## src/rtl/adder8_pkg.sv

```systemverilog
// -----------------------------------------------------------------------------
// adder8_pkg
// Shared definitions for the adder8 result FIFO:
//   DEPTH_DEFAULT : default number of result entries
//   ENTRY_W       : stored entry width (sum[8], carry, overflow, mode)
//   entry_t       : packed entry layout, sum index 0 is the MSB
//   fifo_state_t  : occupancy state of the result FIFO
// -----------------------------------------------------------------------------
package adder8_pkg;

  localparam int DEPTH_DEFAULT = 4;
  localparam int ENTRY_W       = 11;

  typedef struct packed {
    logic [0:7] sum;
    logic       carry;
    logic       overflow;
    logic       mode;
  } entry_t;

  typedef enum logic [1:0] {
    ST_EMPTY   = 2'd0,
    ST_PARTIAL = 2'd1,
    ST_FULL    = 2'd2
  } fifo_state_t;

endpackage

```

## src/rtl/adder8_result_mem.sv

```systemverilog
// -----------------------------------------------------------------------------
// adder8_result_mem
// DEPTH x ENTRY_W storage with one synchronous write port and one
// asynchronous read port. Contents are not reset.
// Ports:
//   clk    : write clock
//   we     : write enable
//   waddr  : write address
//   wdata  : write data
//   raddr  : read address
//   rdata  : combinational read data at raddr
// -----------------------------------------------------------------------------
module adder8_result_mem
  import adder8_pkg::*;
#(
  parameter int DEPTH = DEPTH_DEFAULT,
  parameter int AW    = (DEPTH > 1) ? $clog2(DEPTH) : 1
) (
  input  logic               clk,
  input  logic               we,
  input  logic [AW-1:0]      waddr,
  input  logic [ENTRY_W-1:0] wdata,
  input  logic [AW-1:0]      raddr,
  output logic [ENTRY_W-1:0] rdata
);

  logic [ENTRY_W-1:0] mem [DEPTH];

  always_ff @(posedge clk) begin
    if (we) begin
      mem[waddr] <= wdata;
    end
  end

  assign rdata = mem[raddr];

endmodule

```

## src/rtl/adder8_result_fifo.sv

```systemverilog
// -----------------------------------------------------------------------------
// adder8_result_fifo
// Buffers adder8 results (sum, carry, overflow, mode) in push order and
// keeps overflow statistics over accepted results.
// Ports:
//   clk, rst            : clock, asynchronous active-high reset
//   in_valid / in_ready : producer handshake; push when both are high
//   in_sum, in_carry,
//   in_overflow, in_mode: result fields (in_sum index 0 is the MSB)
//   out_valid/out_ready : consumer handshake; pop when both are high
//   out_sum, out_carry,
//   out_overflow,out_mode: head entry fields, zero while empty
//   count               : entries held
//   ovf_sticky          : set by any accepted result with overflow
//   ovf_count           : saturating count of accepted overflow results
//   clr_stats           : synchronous clear of the statistics
// -----------------------------------------------------------------------------
module adder8_result_fifo
  import adder8_pkg::*;
#(
  parameter int DEPTH = DEPTH_DEFAULT,
  parameter int CW    = $clog2(DEPTH) + 1
) (
  input  logic          clk,
  input  logic          rst,
  input  logic          in_valid,
  output logic          in_ready,
  input  logic [0:7]    in_sum,
  input  logic          in_carry,
  input  logic          in_overflow,
  input  logic          in_mode,
  output logic          out_valid,
  input  logic          out_ready,
  output logic [0:7]    out_sum,
  output logic          out_carry,
  output logic          out_overflow,
  output logic          out_mode,
  output logic [CW-1:0] count,
  output logic          ovf_sticky,
  output logic [7:0]    ovf_count,
  input  logic          clr_stats
);

  localparam int AW = (DEPTH > 1) ? $clog2(DEPTH) : 1;

  fifo_state_t   state_q, state_d;
  logic [AW-1:0] wr_ptr_q, rd_ptr_q;
  logic [CW-1:0] count_q;
  logic          push, pop, push_ovf;
  entry_t        wr_entry, rd_entry;
  logic          sticky_q;
  logic [7:0]    ovf_cnt_q;

  function automatic logic [7:0] ovf_sat_inc(input logic [7:0] v);
    return (v == 8'hFF) ? v : v + 8'd1;
  endfunction

  // Handshakes: in_ready drops as soon as rst rises, before any edge.
  assign in_ready  = (state_q != ST_FULL) && !rst;
  assign out_valid = (state_q != ST_EMPTY);
  assign push      = in_valid && in_ready;
  assign pop       = out_valid && out_ready;
  assign push_ovf  = push && in_overflow;

  assign wr_entry = '{sum: in_sum, carry: in_carry, overflow: in_overflow, mode: in_mode};

  adder8_result_mem #(
    .DEPTH (DEPTH),
    .AW    (AW)
  ) u_mem (
    .clk   (clk),
    .we    (push),
    .waddr (wr_ptr_q),
    .wdata (wr_entry),
    .raddr (rd_ptr_q),
    .rdata (rd_entry)
  );

  // Head is read straight from storage; gating keeps outputs at zero while
  // empty, including during reset when storage still holds stale data.
  assign out_sum      = out_valid ? rd_entry.sum      : '0;
  assign out_carry    = out_valid ? rd_entry.carry    : 1'b0;
  assign out_overflow = out_valid ? rd_entry.overflow : 1'b0;
  assign out_mode     = out_valid ? rd_entry.mode     : 1'b0;
  assign count        = count_q;
  assign ovf_sticky   = sticky_q;
  assign ovf_count    = ovf_cnt_q;

  always_comb begin
    state_d = state_q;
    unique case (state_q)
      ST_EMPTY: begin
        if (push) state_d = ST_PARTIAL;
      end
      ST_PARTIAL: begin
        if (push && !pop && (count_q == CW'(DEPTH - 1))) begin
          state_d = ST_FULL;
        end else if (pop && !push && (count_q == CW'(1))) begin
          state_d = ST_EMPTY;
        end
      end
      ST_FULL: begin
        if (pop) state_d = ST_PARTIAL;
      end
      default: state_d = ST_EMPTY;
    endcase
  end

  // Pointers wrap naturally because DEPTH is a power of two.
  always_ff @(posedge clk or posedge rst) begin
    if (rst) begin
      state_q  <= ST_EMPTY;
      wr_ptr_q <= '0;
      rd_ptr_q <= '0;
      count_q  <= '0;
    end else begin
      state_q <= state_d;
      if (push) wr_ptr_q <= wr_ptr_q + AW'(1);
      if (pop)  rd_ptr_q <= rd_ptr_q + AW'(1);
      unique case ({push, pop})
        2'b10:   count_q <= count_q + CW'(1);
        2'b01:   count_q <= count_q - CW'(1);
        default: count_q <= count_q;
      endcase
    end
  end

  // A coincident overflow push wins over clr_stats.
  always_ff @(posedge clk or posedge rst) begin
    if (rst) begin
      sticky_q  <= 1'b0;
      ovf_cnt_q <= '0;
    end else begin
      if (push_ovf) begin
        sticky_q <= 1'b1;
      end else if (clr_stats) begin
        sticky_q <= 1'b0;
      end
      if (clr_stats) begin
        ovf_cnt_q <= push_ovf ? 8'd1 : 8'd0;
      end else if (push_ovf) begin
        ovf_cnt_q <= ovf_sat_inc(ovf_cnt_q);
      end
    end
  end

endmodule

```

## config.mk

```make
export PLATFORM = ihp-sg13g2
export DESIGN_NAME = adder8_result_fifo
export DESIGN_NICKNAME = d
export VERILOG_FILES = /design/src/rtl/adder8_pkg.sv /design/src/rtl/adder8_result_mem.sv /design/src/rtl/adder8_result_fifo.sv
export SDC_FILE = /design/constraint.sdc
export NUM_CORES = 1
export LEC_CHECK = 0
export BUFFER_PORTS_ARGS = -buffer_cell sg13g2_buf_2
export CAP_MARGIN = 40
export CORE_MARGIN = 25
export CORE_UTILIZATION = 50
export DETAILED_ROUTE_END_ITERATION = 6
export PLACE_DENSITY = 0.8
export SLEW_MARGIN = 10
export SYNTH_ARGS = -nofsm -noshare
export SYNTH_HDL_FRONTEND = slang
export SYNTH_HIERARCHICAL = 1
export SYNTH_SLANG_ARGS = --single-unit
```

## constraint.sdc

```tcl
create_clock -name clk -period 1.9 [get_ports clk]
set_input_delay 0.38 -clock clk [delete_from_list [all_inputs] [get_ports clk]]
set_output_delay 0.38 -clock clk [all_outputs]
set_load 0.05 [all_outputs]
```

==> results.md, run 1 <==
* Status: complete, but fails checks
* Failing checks: fanout limit
* Pwr Density at 854.8 nW/um^2
* Num CTS Buffers at 17
* Crit Reg-Reg Startpoint: state_q[0]
* R2r setup slk at approximately 0.48 ns
* Vias in the first global route at between 2k and 2.5k
* Synth area leaders: dfrbpq_1 (57%), mux2_1 (15%), mux4_1 (7.9%)
* Initial Util at 0.5271
* Ports at just over 40
* First-pass GRT wire length at about 14000 um
* Metal2 usage at 0.1448
* Vias per cell at about 5.8
* Total GRT Usage at 0.05374
* DRT Pass-1 Iters at 4
* Power consumption at 5.452 mW
* FF-to-FF End: u_mem/mem[2][4]
* Pin count of the biggest net entering global routing at 17
* Placed Cells at roughly 300
* Max Fclk at about 560 MHz
* Slew Limit Fails at 0
* WS Path Type: flop to primary output
* Max cap viols at 0
* Max-fanout violation count at 1
* Skew final at about 0.0018 ns
* Clk pwr share at 0.181
* Critical path launch point type: flop
* Peak supply drop at 9.370 mV
* Area Overhead vs Synth at 19.84%
* P_sw at ~1.5 mW
* Syn avg cell area at about 25 um^2
* Setup_tns at 0 ns
* Clock-pin slew on the worst setup and hold paths at about 0.030 ns
* Crit path from: rd_ptr_q[0]
* CTS max path bufs at 2
* Combinational power share at 0.306
* Worst setup path endpoint: out_sum[2]
* GR peak layer: Metal2
* Most common cell after layout, fill and taps aside: dfrbpq_1
* WL final at roughly 9000 um
* CP Max Fanout at 7
* Mapped Area at 5322 um^2
* Initial antenna violation count at 0
* CTS root buf: buf_4
* TAP cells at 0
* Synth top area share at 0.5708
* Tcrit/Tclk final at 0.9460
* Via count at about 1.9k
* RSZ-0062 raised after global routing: no
* Setup violators final at 0
* Worst Reg-to-Reg Cells at 7
* Yosys reg bits at 62
* H-tree Lvls at 4
* Cell Count, Final, Fillers Out at approximately 320
* Sw Share at 0.2678
* Seq pwr share at 0.513
* GR Util Metal4 at 0
* Site Rows at 26
* Slew HR at 0.8726
* Gpl congestion at 0.4717
* Crit path capture type: primary output
* Cts repair resizes at 0
* Initial DRC count at 100
* Overflow after GRT at 0
* # diodes at 0
* Post-CTS Hold Fix Bufs at 0
* Sequential fraction of the synthesis area at 0.5708
* Share of cells above drive strength 1 at 0.2136
* Arrival time worst endpoint at 1.42 ns
* Critical Path RT at 1.52 ns
* HP Class: input port to flop
* Die ar. at about 23000 um^2
* CTS Sinks at 62
* Cells after Synth at between 200 and 250
* Worst Max-Slew Pin Slew at around 0.32 ns
* CTS tree: done
* Chip width at roughly 150 um
* Core Box Area at a little over 10000 um^2
* Pleak at ~280 nW
* Post-synth cell types at 34
* Detail Route Antenna Nets at 0
* GR Util Metal3 at 0.07798
* Final Hold Fails at 0
* DR WL/cell at approximately 27 um
* Port-buffer cells at 40
* Most frequent cells in the layout: dfrbpq_1 (62), mux2_1 (45), tiehi (44)
* Post-route minimum period at between 1.5 and 2 ns
* DP HPWL at about 6700 um
* Yosys warns at 4
* Internal power at 3.991 mW
* Post-CTS Setup Inserts at 0
* Cell taking the most area after synthesis: dfrbpq_1
* DRC Markers at 0
* Clk Latency, worst-skew pair at between 0.3 and 0.4 ns
* DIE HEIGHT at between 150 and 200 um
* # nets final at 339
[cell usage after synthesis]
master,count
dfrbpq_1,62
or2_1,2
inv_4,2
and2_1,13
nand3b_1,1
xnor2_1,7
nand2b_2,2
inv_1,4
buf_8,2
nor4_1,1
a21o_1,1
inv_2,1
mux4_1,11
a22oi_1,2
nand2b_1,3
o21ai_1,4
nor2_1,2
nand3_1,7
or4_1,1
nor3_1,6
nor3_2,2
buf_1,3
and3_1,1
a221oi_1,1
tiehi,1
a21oi_1,8
nor2b_2,1
and4_1,4
mux2_1,45
nor2b_1,3
nand4_1,1
nor4_2,2
nand2_1,8
buf_4,3
[through the flow]
stage          hold slack, ns  area (um^2)  utilization  setup WS (ns)
2_1_floorplan          0.2755         5634            -         0.5729
3_3_place_gp           0.2790         5975       0.5918         0.2546
3_5_place_dp           0.2995         5975       0.5918         0.1771
4_1_cts                0.2010         6378       0.6317         0.1008
5_1_grt                0.2001         6378       0.6317        0.03260
6_report               0.2124         6378       0.6317         0.1025
[metal layers]
metal   wire (um)  share of wire  up-vias
Metal3       3653           0.42       30
Metal1          -              -     1014
Metal4        145          0.017        0
Metal5          0              0        -
Metal2       4957           0.57      842
[area by class of cell]
cell class,count,area [um^2]
Inverter,7,50.80
Tie cell,44,319.3
Sequential cell,62,3037
Multi-Input combinational cell,139,2114
Clock inverter,2,10.89
Fill cell,475,3718
Clock buffer,17,391.9
Timing Repair Buffer,52,453.6
[power groups by stage]
stage | Combinational [mW] | Sequential [mW] | Clock, mW
5_1_grt | 1.80 | 2.85 | 1.06
6_report | 1.67 | 2.80 | 0.985
3_5_place_dp | 1.69 | 2.82 | 0
3_3_place_gp | 1.67 | 2.80 | 0
4_1_cts | 1.70 | 2.80 | 1.00
2_1_floorplan | 1.31 | 2.75 | 0
[cell families after synthesis]
| group | synth area share |
|---|---|
| compound gates | 0.02965 |
| xor+xnor | 0.01909 |
| buf+inv | 0.03069 |
| flops | 0.5708 |
| mux | 0.2322 |
| other cells | 0.001364 |
| simple gates | 0.1163 |
[worst max-delay path, stage by stage (launching register included)]
cell      delay [ns]
dfrbpq_1        0.35
buf_2           0.25
mux4_1          0.27
and2_1          0.08
buf_2           0.14
[sequential cells by signal, indices dropped and copies added (netlist names)]
signal	count
wr_ptr_q	2
rd_ptr_q	2
ovf_count	8
state_q	2
u_mem/mem	44
ovf_sticky	1
count	3
[worst min-delay path by stage]
stage	from	end	slack (ns)	cells after the start
2_1_floorplan	rd_ptr_q[1]	rd_ptr_q[1]	0.28	1
3_3_place_gp	count[2]	count[2]	0.28	1
3_5_place_dp	count[2]	count[2]	0.30	1
4_1_cts	clr_stats	ovf_count[7]	0.20	2
5_1_grt	clr_stats	ovf_count[7]	0.20	2
6_report	clr_stats	ovf_count[7]	0.21	2
(Power assumes the default switching activity.)
==> inputs of run 2 (changes only) <==
- CAP_MARGIN: 40 -> 0
- CORE_MARGIN: 25 -> unset
- CTS_CLUSTER_DIAMETER: unset -> 120
==> run 2 against run 1 <==
The flow still finishes with violations (fanout limit). Total power is 0.26% lower. Sequential share of layout area hardly changed. Register-to-register slack better by 0.08 ns. First-iteration DRC count is 2.0% lower. Via count is 0.21% higher. Combinational power hardly changed. Sequential power is 1% lower. Critical path depth stayed put. Clock-buffer cell count stayed put. Design area hardly changed.
==> results.md, run 2 (same netlist as run 1, synthesis figures left out) <==
* Status: complete, but fails checks
* Failing checks: fanout limit
* DR WL/cell at 26.41 um (-2.6%)
* # nets final at 339 (unchanged)
* Fin area at 6379 um^2 (about the same)
* Overflow after GRT at 0 (unchanged)
* WL final at 8529 um (-2.6%)
* Peak supply drop at 6.413 mV (-32%)
* Via count at 1890 (+0.21%)
* CTS tree: done
* Pwr Density at 852.4 nW/um^2 (-0.28%)
* Area Overhead vs Synth at 19.88% (about the same)
* Post-DP Area at 5977 um^2 (about the same)
* Post-route minimum period at 1.652 ns (-0.1459 ns)
* Tcrit/Tclk final at 0.8692 (-0.07680)
* Fillers at 497 (+4.6%)
* Max FFs per register at 44 (unchanged)
* DRT Pass-1 Iters at 4 (unchanged)
* Max-fanout violation count at 1 (unchanged)
* Crit path capture type: primary output
* Core Box Area at 10100 um^2 (unchanged)
* Initial Util at 0.5271 (unchanged)
* Gpl congestion at 0.4693 (-0.51%)
* CP Max Fanout at 5 (-2)
* Chip width at 138.2 um (-9.8%)
* Detail Route Antenna Nets at 0 (unchanged)
* Max Fclk at 605.5 MHz (+8.8%)
* # diodes at 0 (unchanged)
* Pin count of the biggest net entering global routing at 17 (unchanged)
* FF+latch area at 3037 um^2 (unchanged)
* HP Class: input port to flop
* Clock-pin slew on the worst setup and hold paths at 0.03 ns (about the same)
* Critical Path RT at 1.52 ns (about the same)
* Setup violators final at 0 (unchanged)
* Die ar. at 19090 um^2 (-19%)
* DRC Markers at 0 (unchanged)
* Final Hold Fails at 0 (unchanged)
* TAP cells at 0 (unchanged)
* Initial DRC count at 98 (-2.0%)
* Metal2 wire length at 4591 um (-7.4%)
* CTS Sinks at 62 (unchanged)
* Hold_ws at 0.2178 ns (+0.005396 ns)
* Worst Max-Slew Pin Slew at 0.3291 ns (+0.009764 ns)
* Power consumption at 5.438 mW (-0.26%)
* Arrival time worst endpoint at 1.27 ns (-0.15 ns)
* Num CTS Buffers at 17 (unchanged)
* H-tree Lvls at 4 (unchanged)
* DP HPWL at 6382 um (-5.4%)
* RSZ-0062 raised after global routing: no
* CTS max path bufs at 2 (unchanged)
* Most frequent cells in the layout: dfrbpq_1 (62), mux2_1 (45), tiehi (44)
* Port-buffer cells at 40 (unchanged)
* Setup_tns at 0 ns (unchanged)
* Pleak at 272.6 nW (-1.4%)
* Metal4 WL at 175 um (+21%)
* Skew final at 0.004003 ns (+0.002188 ns)
* Register with the most flip-flops: u_mem/mem
* Site Rows at 26 (unchanged)
* DR WL Metal3 at 3762 um (+3.0%)
* Share of cells above drive strength 1 at 0.2167 (+0.003096)
* Initial antenna violation count at 0 (unchanged)
* Post-CTS Hold Fix Bufs at 0 (unchanged)
* Ports at 41 (unchanged)
* Most common cell after layout, fill and taps aside: dfrbpq_1
* Vias in the first global route at 2066 (+1.3%)
* Post-CTS Setup Inserts at 0 (unchanged)
* Slew HR at 0.8687 (-0.003894)
* Total GRT Usage at 0.06492 (+0.01118)
* Cts repair resizes at 0 (unchanged)
* Clk Latency, worst-skew pair at 0.32 ns (about the same)
* DIE HEIGHT at 138.2 um (-9.8%)
* WS Path Type: flop to primary output
* Vias per cell at 5.851 (+0.21%)
* Max cap viols at 0 (unchanged)
* First-pass GRT wire length at 13610 um (-1.4%)
* Slew Limit Fails at 0 (unchanged)
* CTS root buf: buf_4
* Area of the multi-input gates at 2114 um^2 (unchanged)
* Critical path launch point type: flop
run 2: cell count changes in the layout (fill, tap and decap cells not counted):
| cell | delta |
|---|---|
| buf_1 | -1 |
| buf_2 | +1 |
run 2: power breakdown:
group          total [mW]  internal (mW)  switching (mW)
Clock               0.985          0.635           0.349
Sequential           2.76           2.52           0.244
Combinational        1.69          0.836           0.853
run 2: metal layers:
layer   global-route usage  vias to the layer above  share of wire
Metal4            0.003410                        0          0.021
Metal1                   -                     1019              -
Metal5                   0                        -              0
Metal2              0.1622                      846           0.54
Metal3              0.1020                       25           0.44
run 2: path summary, 6_finish.rpt:
kind	startpoint	to	slack (ns)	cells past startpoint
max in group asynchronous	rst	rd_ptr_q[1]	1.23	3
worst min register to register	count[2]	count[2]	0.29	1
worst max-delay path	rd_ptr_q[0]	out_sum[1]	0.25	4
worst max register to register	state_q[0]	u_mem/mem[1][9]	0.56	6
min in group asynchronous	rst	ovf_count[5]	0.37	2
worst min-delay path	clr_stats	ovf_count[7]	0.22	2
run 2: cell type report:
class	count	share of cell area
clock buffers	17	0.06143
flip-flops and latches	62	0.4761
clock inverters	2	0.001706
tie cells	44	0.05006
multi-input cells	139	0.3313
inverters	7	0.007964
repair buffers	52	0.07139
run 2: worst max-delay path: stages, from the launching register on:
cell      delay (ns)
dfrbpq_1        0.19
buf_1           0.25
mux4_1          0.30
and2_1          0.08
buf_2           0.13
run 2: metrics by stage:
step	utilization	cells	setup slack (ns)
global route	0.6319	323	0.1274
global placement	0.5920	304	0.3421
floorplan	-	260	0.5729
detailed placement	0.5920	304	0.2606
finish	0.6319	323	0.2484
CTS	0.6319	323	0.2211
==> inputs of run 3 (changes only) <==
- CORE_UTILIZATION: 50 -> 51
- PLACE_DENSITY: 0.8 -> 0.81
==> run 3 against run 2 <==
The flow still finishes with violations (fanout limit). Register-to-register slack about the same. Maximum frequency decreased by 2.9%. Final cell count increased by 0.31%. Sequential share of layout area decreased by 0.054 points. Critical path type unchanged. Routed wire length decreased by 2.8%. Via count decreased by 3.4%. Die area decreased by 1.5%. Critical endpoint is now out_sum[0]. Design area increased by 0.11%. Sequential power about the same. Worst setup slack got worse by 0.049 ns.
==> results.md, run 3 (same netlist as run 1, synthesis figures left out) <==
* Status: complete, but fails checks
* Failing checks: fanout limit
* CTS Sinks at 62 (unchanged)
* Metal2 wire length at 4612 um (+0.46%)
* Detail Route Antenna Nets at 0 (unchanged)
* Fillers at 501 (+0.80%)
* CP max-delay cell: dfrbpq_1
* # nets final at 340 (+0.29%)
* Crit path cell chain: buf_2 -> mux4_1 -> and2_1 -> buf_2
* Share of cells above drive strength 1 at 0.2160 (-0.0006689)
* Overflow after GRT at 0 (unchanged)
* Most common cell after layout, fill and taps aside: dfrbpq_1
* Register with the most flip-flops: u_mem/mem
* Max FFs per register at 44 (unchanged)
* Clk Latency, worst-skew pair at 0.33 ns (about the same)
* H-tree Lvls at 4 (unchanged)
* CP most frequent cell: buf_2
* Arrival time worst endpoint at 1.32 ns (+0.05 ns)
* Pwr Density at 852.9 nW/um^2 (about the same)
* Total GRT Usage at 0.06494 (about the same)
* Metal4 WL at 49 um (-72%)
* Initial antenna violation count at 0 (unchanged)
* Final Hold Fails at 0 (unchanged)
* DP HPWL at 6325 um (-0.89%)
* Clock-pin slew on the worst setup and hold paths at 0.03 ns (about the same)
* Crit path capture type: primary output
* DR WL/cell at 25.58 um (-3.1%)
* Slew HR at 0.8812 (+0.01251)
* Buf/Inv on CP at 2 (unchanged)
* Hold_ws at 0.2092 ns (-0.008612 ns)
* Worst Max-Slew Pin Slew at 0.2978 ns (-0.03136 ns)
* HP Class: input port to flop
* TAP cells at 0 (unchanged)
* Critical Path RT at 1.52 ns (about the same)
* Die ar. at 18810 um^2 (-1.5%)
* DRT Pass-1 Iters at 4 (unchanged)
* Via count at 1825 (-3.4%)
* Post-CTS Hold Fix Bufs at 0 (unchanged)
* Max cap viols at 0 (unchanged)
* Final core occ at 0.6386 (+0.006688)
* CTS tree: done
* Setup_tns at 0 ns (unchanged)
* WL final at 8287 um (-2.8%)
* Slew Limit Fails at 0 (unchanged)
* Core Box Area at 10000 um^2 (-0.93%)
* Num CTS Buffers at 17 (unchanged)
* Chip width at 137.2 um (-0.73%)
* Initial Util at 0.5321 (+0.004973)
* Vias in the first global route at 2019 (-2.3%)
* Crit Reg-Reg Startpoint: state_q[0]
* WS Path Type: flop to primary output
* DIE HEIGHT at 137.2 um (-0.73%)
* Area Overhead vs Synth at 20.01%
* Port-buffer cells at 40 (unchanged)
* Most frequent cells in the layout: dfrbpq_1 (62), mux2_1 (45), tiehi (44)
* Top layer in use: Metal4
* CP Max Fanout at 7 (+2)
* Max-fanout violation count at 1 (unchanged)
* Ports at 41 (unchanged)
* Delay-heaviest family, CP: buffers and inverters
* Initial DRC count at 124 (+27%)
* Skew final at 0.002825 ns (-0.001178 ns)
* CTS root buf: buf_4
* Cts repair resizes at 0 (unchanged)
* DRC Markers at 0 (unchanged)
* Max Fclk at 588.0 MHz (-2.9%)
* First-pass GRT wire length at 13480 um (-0.96%)
* Peak supply drop at 5.325 mV (-17%)
* Hold path start: out_ready
* Pleak at 264.0 nW (-3.1%)
* Site Rows at 26 (unchanged)
* Pin count of the biggest net entering global routing at 17 (unchanged)
* Vias per cell at 5.633 (-3.7%)
* CTS max path bufs at 2 (unchanged)
* Critical path launch point type: flop
* Post-route minimum period at 1.701 ns (+0.04922 ns)
* Power consumption at 5.447 mW (+0.18%)
* RSZ-0062 raised after global routing: no
* Crit path from: rd_ptr_q[0]
* Gpl congestion at 0.4723 (+0.64%)
* Tcrit/Tclk final at 0.8952 (+0.02591)
* # diodes at 0 (unchanged)
* Crit path largest cell delay at 0.27 ns (-0.03 ns)
* Post-CTS Setup Inserts at 0 (unchanged)
* Setup violators final at 0 (unchanged)
* DR WL Metal3 at 3625 um (-3.6%)
-- run 3: changes by cell type in the layout (fill, tap and decap cells not counted), sizes merged --
cell / before / now
buf: 69 / 70
-- run 3: area by class of cell --
type	instances	area (um^2)	area share
repair buffers	53	462.7	0.07244
clock inverters	2	10.89	0.001705
flip-flops and latches	62	3037	0.4756
tie cells	44	319.3	0.05000
inverters	7	50.80	0.007955
clock buffers	17	391.9	0.06136
multi-input cells	139	2114	0.3310
-- run 3: path summary, 6_finish.rpt --
check	endpoint	slack (ns)	depth (start not counted)
max	out_sum[0]	0.20	4
min	state_q[1]	0.21	2
max reg2reg	u_mem/mem[2][3]	0.56	7
min reg2reg	count[2]	0.29	1
max in group asynchronous	rd_ptr_q[1]	1.23	3
min in group asynchronous	ovf_count[1]	0.40	2
-- run 3: layer usage --
metal,global-route usage,vias up
Metal1,-,1017
Metal2,0.1707,794
Metal3,0.09827,14
Metal4,0,0
Metal5,0,-
-- run 3: stage by stage --
step / setup WS, ns / std cells / area, um^2
5_1_grt: 0.1193 / 324 / 6387
4_1_cts: 0.1848 / 324 / 6387
3_5_place_dp: 0.2434 / 305 / 5984
2_1_floorplan: 0.5729 / 260 / 5634
3_3_place_gp: 0.3336 / 305 / 5984
6_report: 0.1992 / 324 / 6387
-- run 3: worst reg2reg max path, stage delays in order, from the launching register on --
cell and delay, ns:
dfrbpq_1 0.24, nand2b_1 0.12, nand2b_2 0.14, inv_4 0.08
inv_2 0.05, nor3_2 0.19, buf_2 0.21, mux2_1 0.19
-- run 3: report_power, final --
| part | internal, mW | total (mW) | switching [mW] |
|---|---|---|---|
| clock | 0.636 | 1.00 | 0.366 |
| sequential | 2.52 | 2.78 | 0.254 |
| combinational | 0.835 | 1.67 | 0.835 |
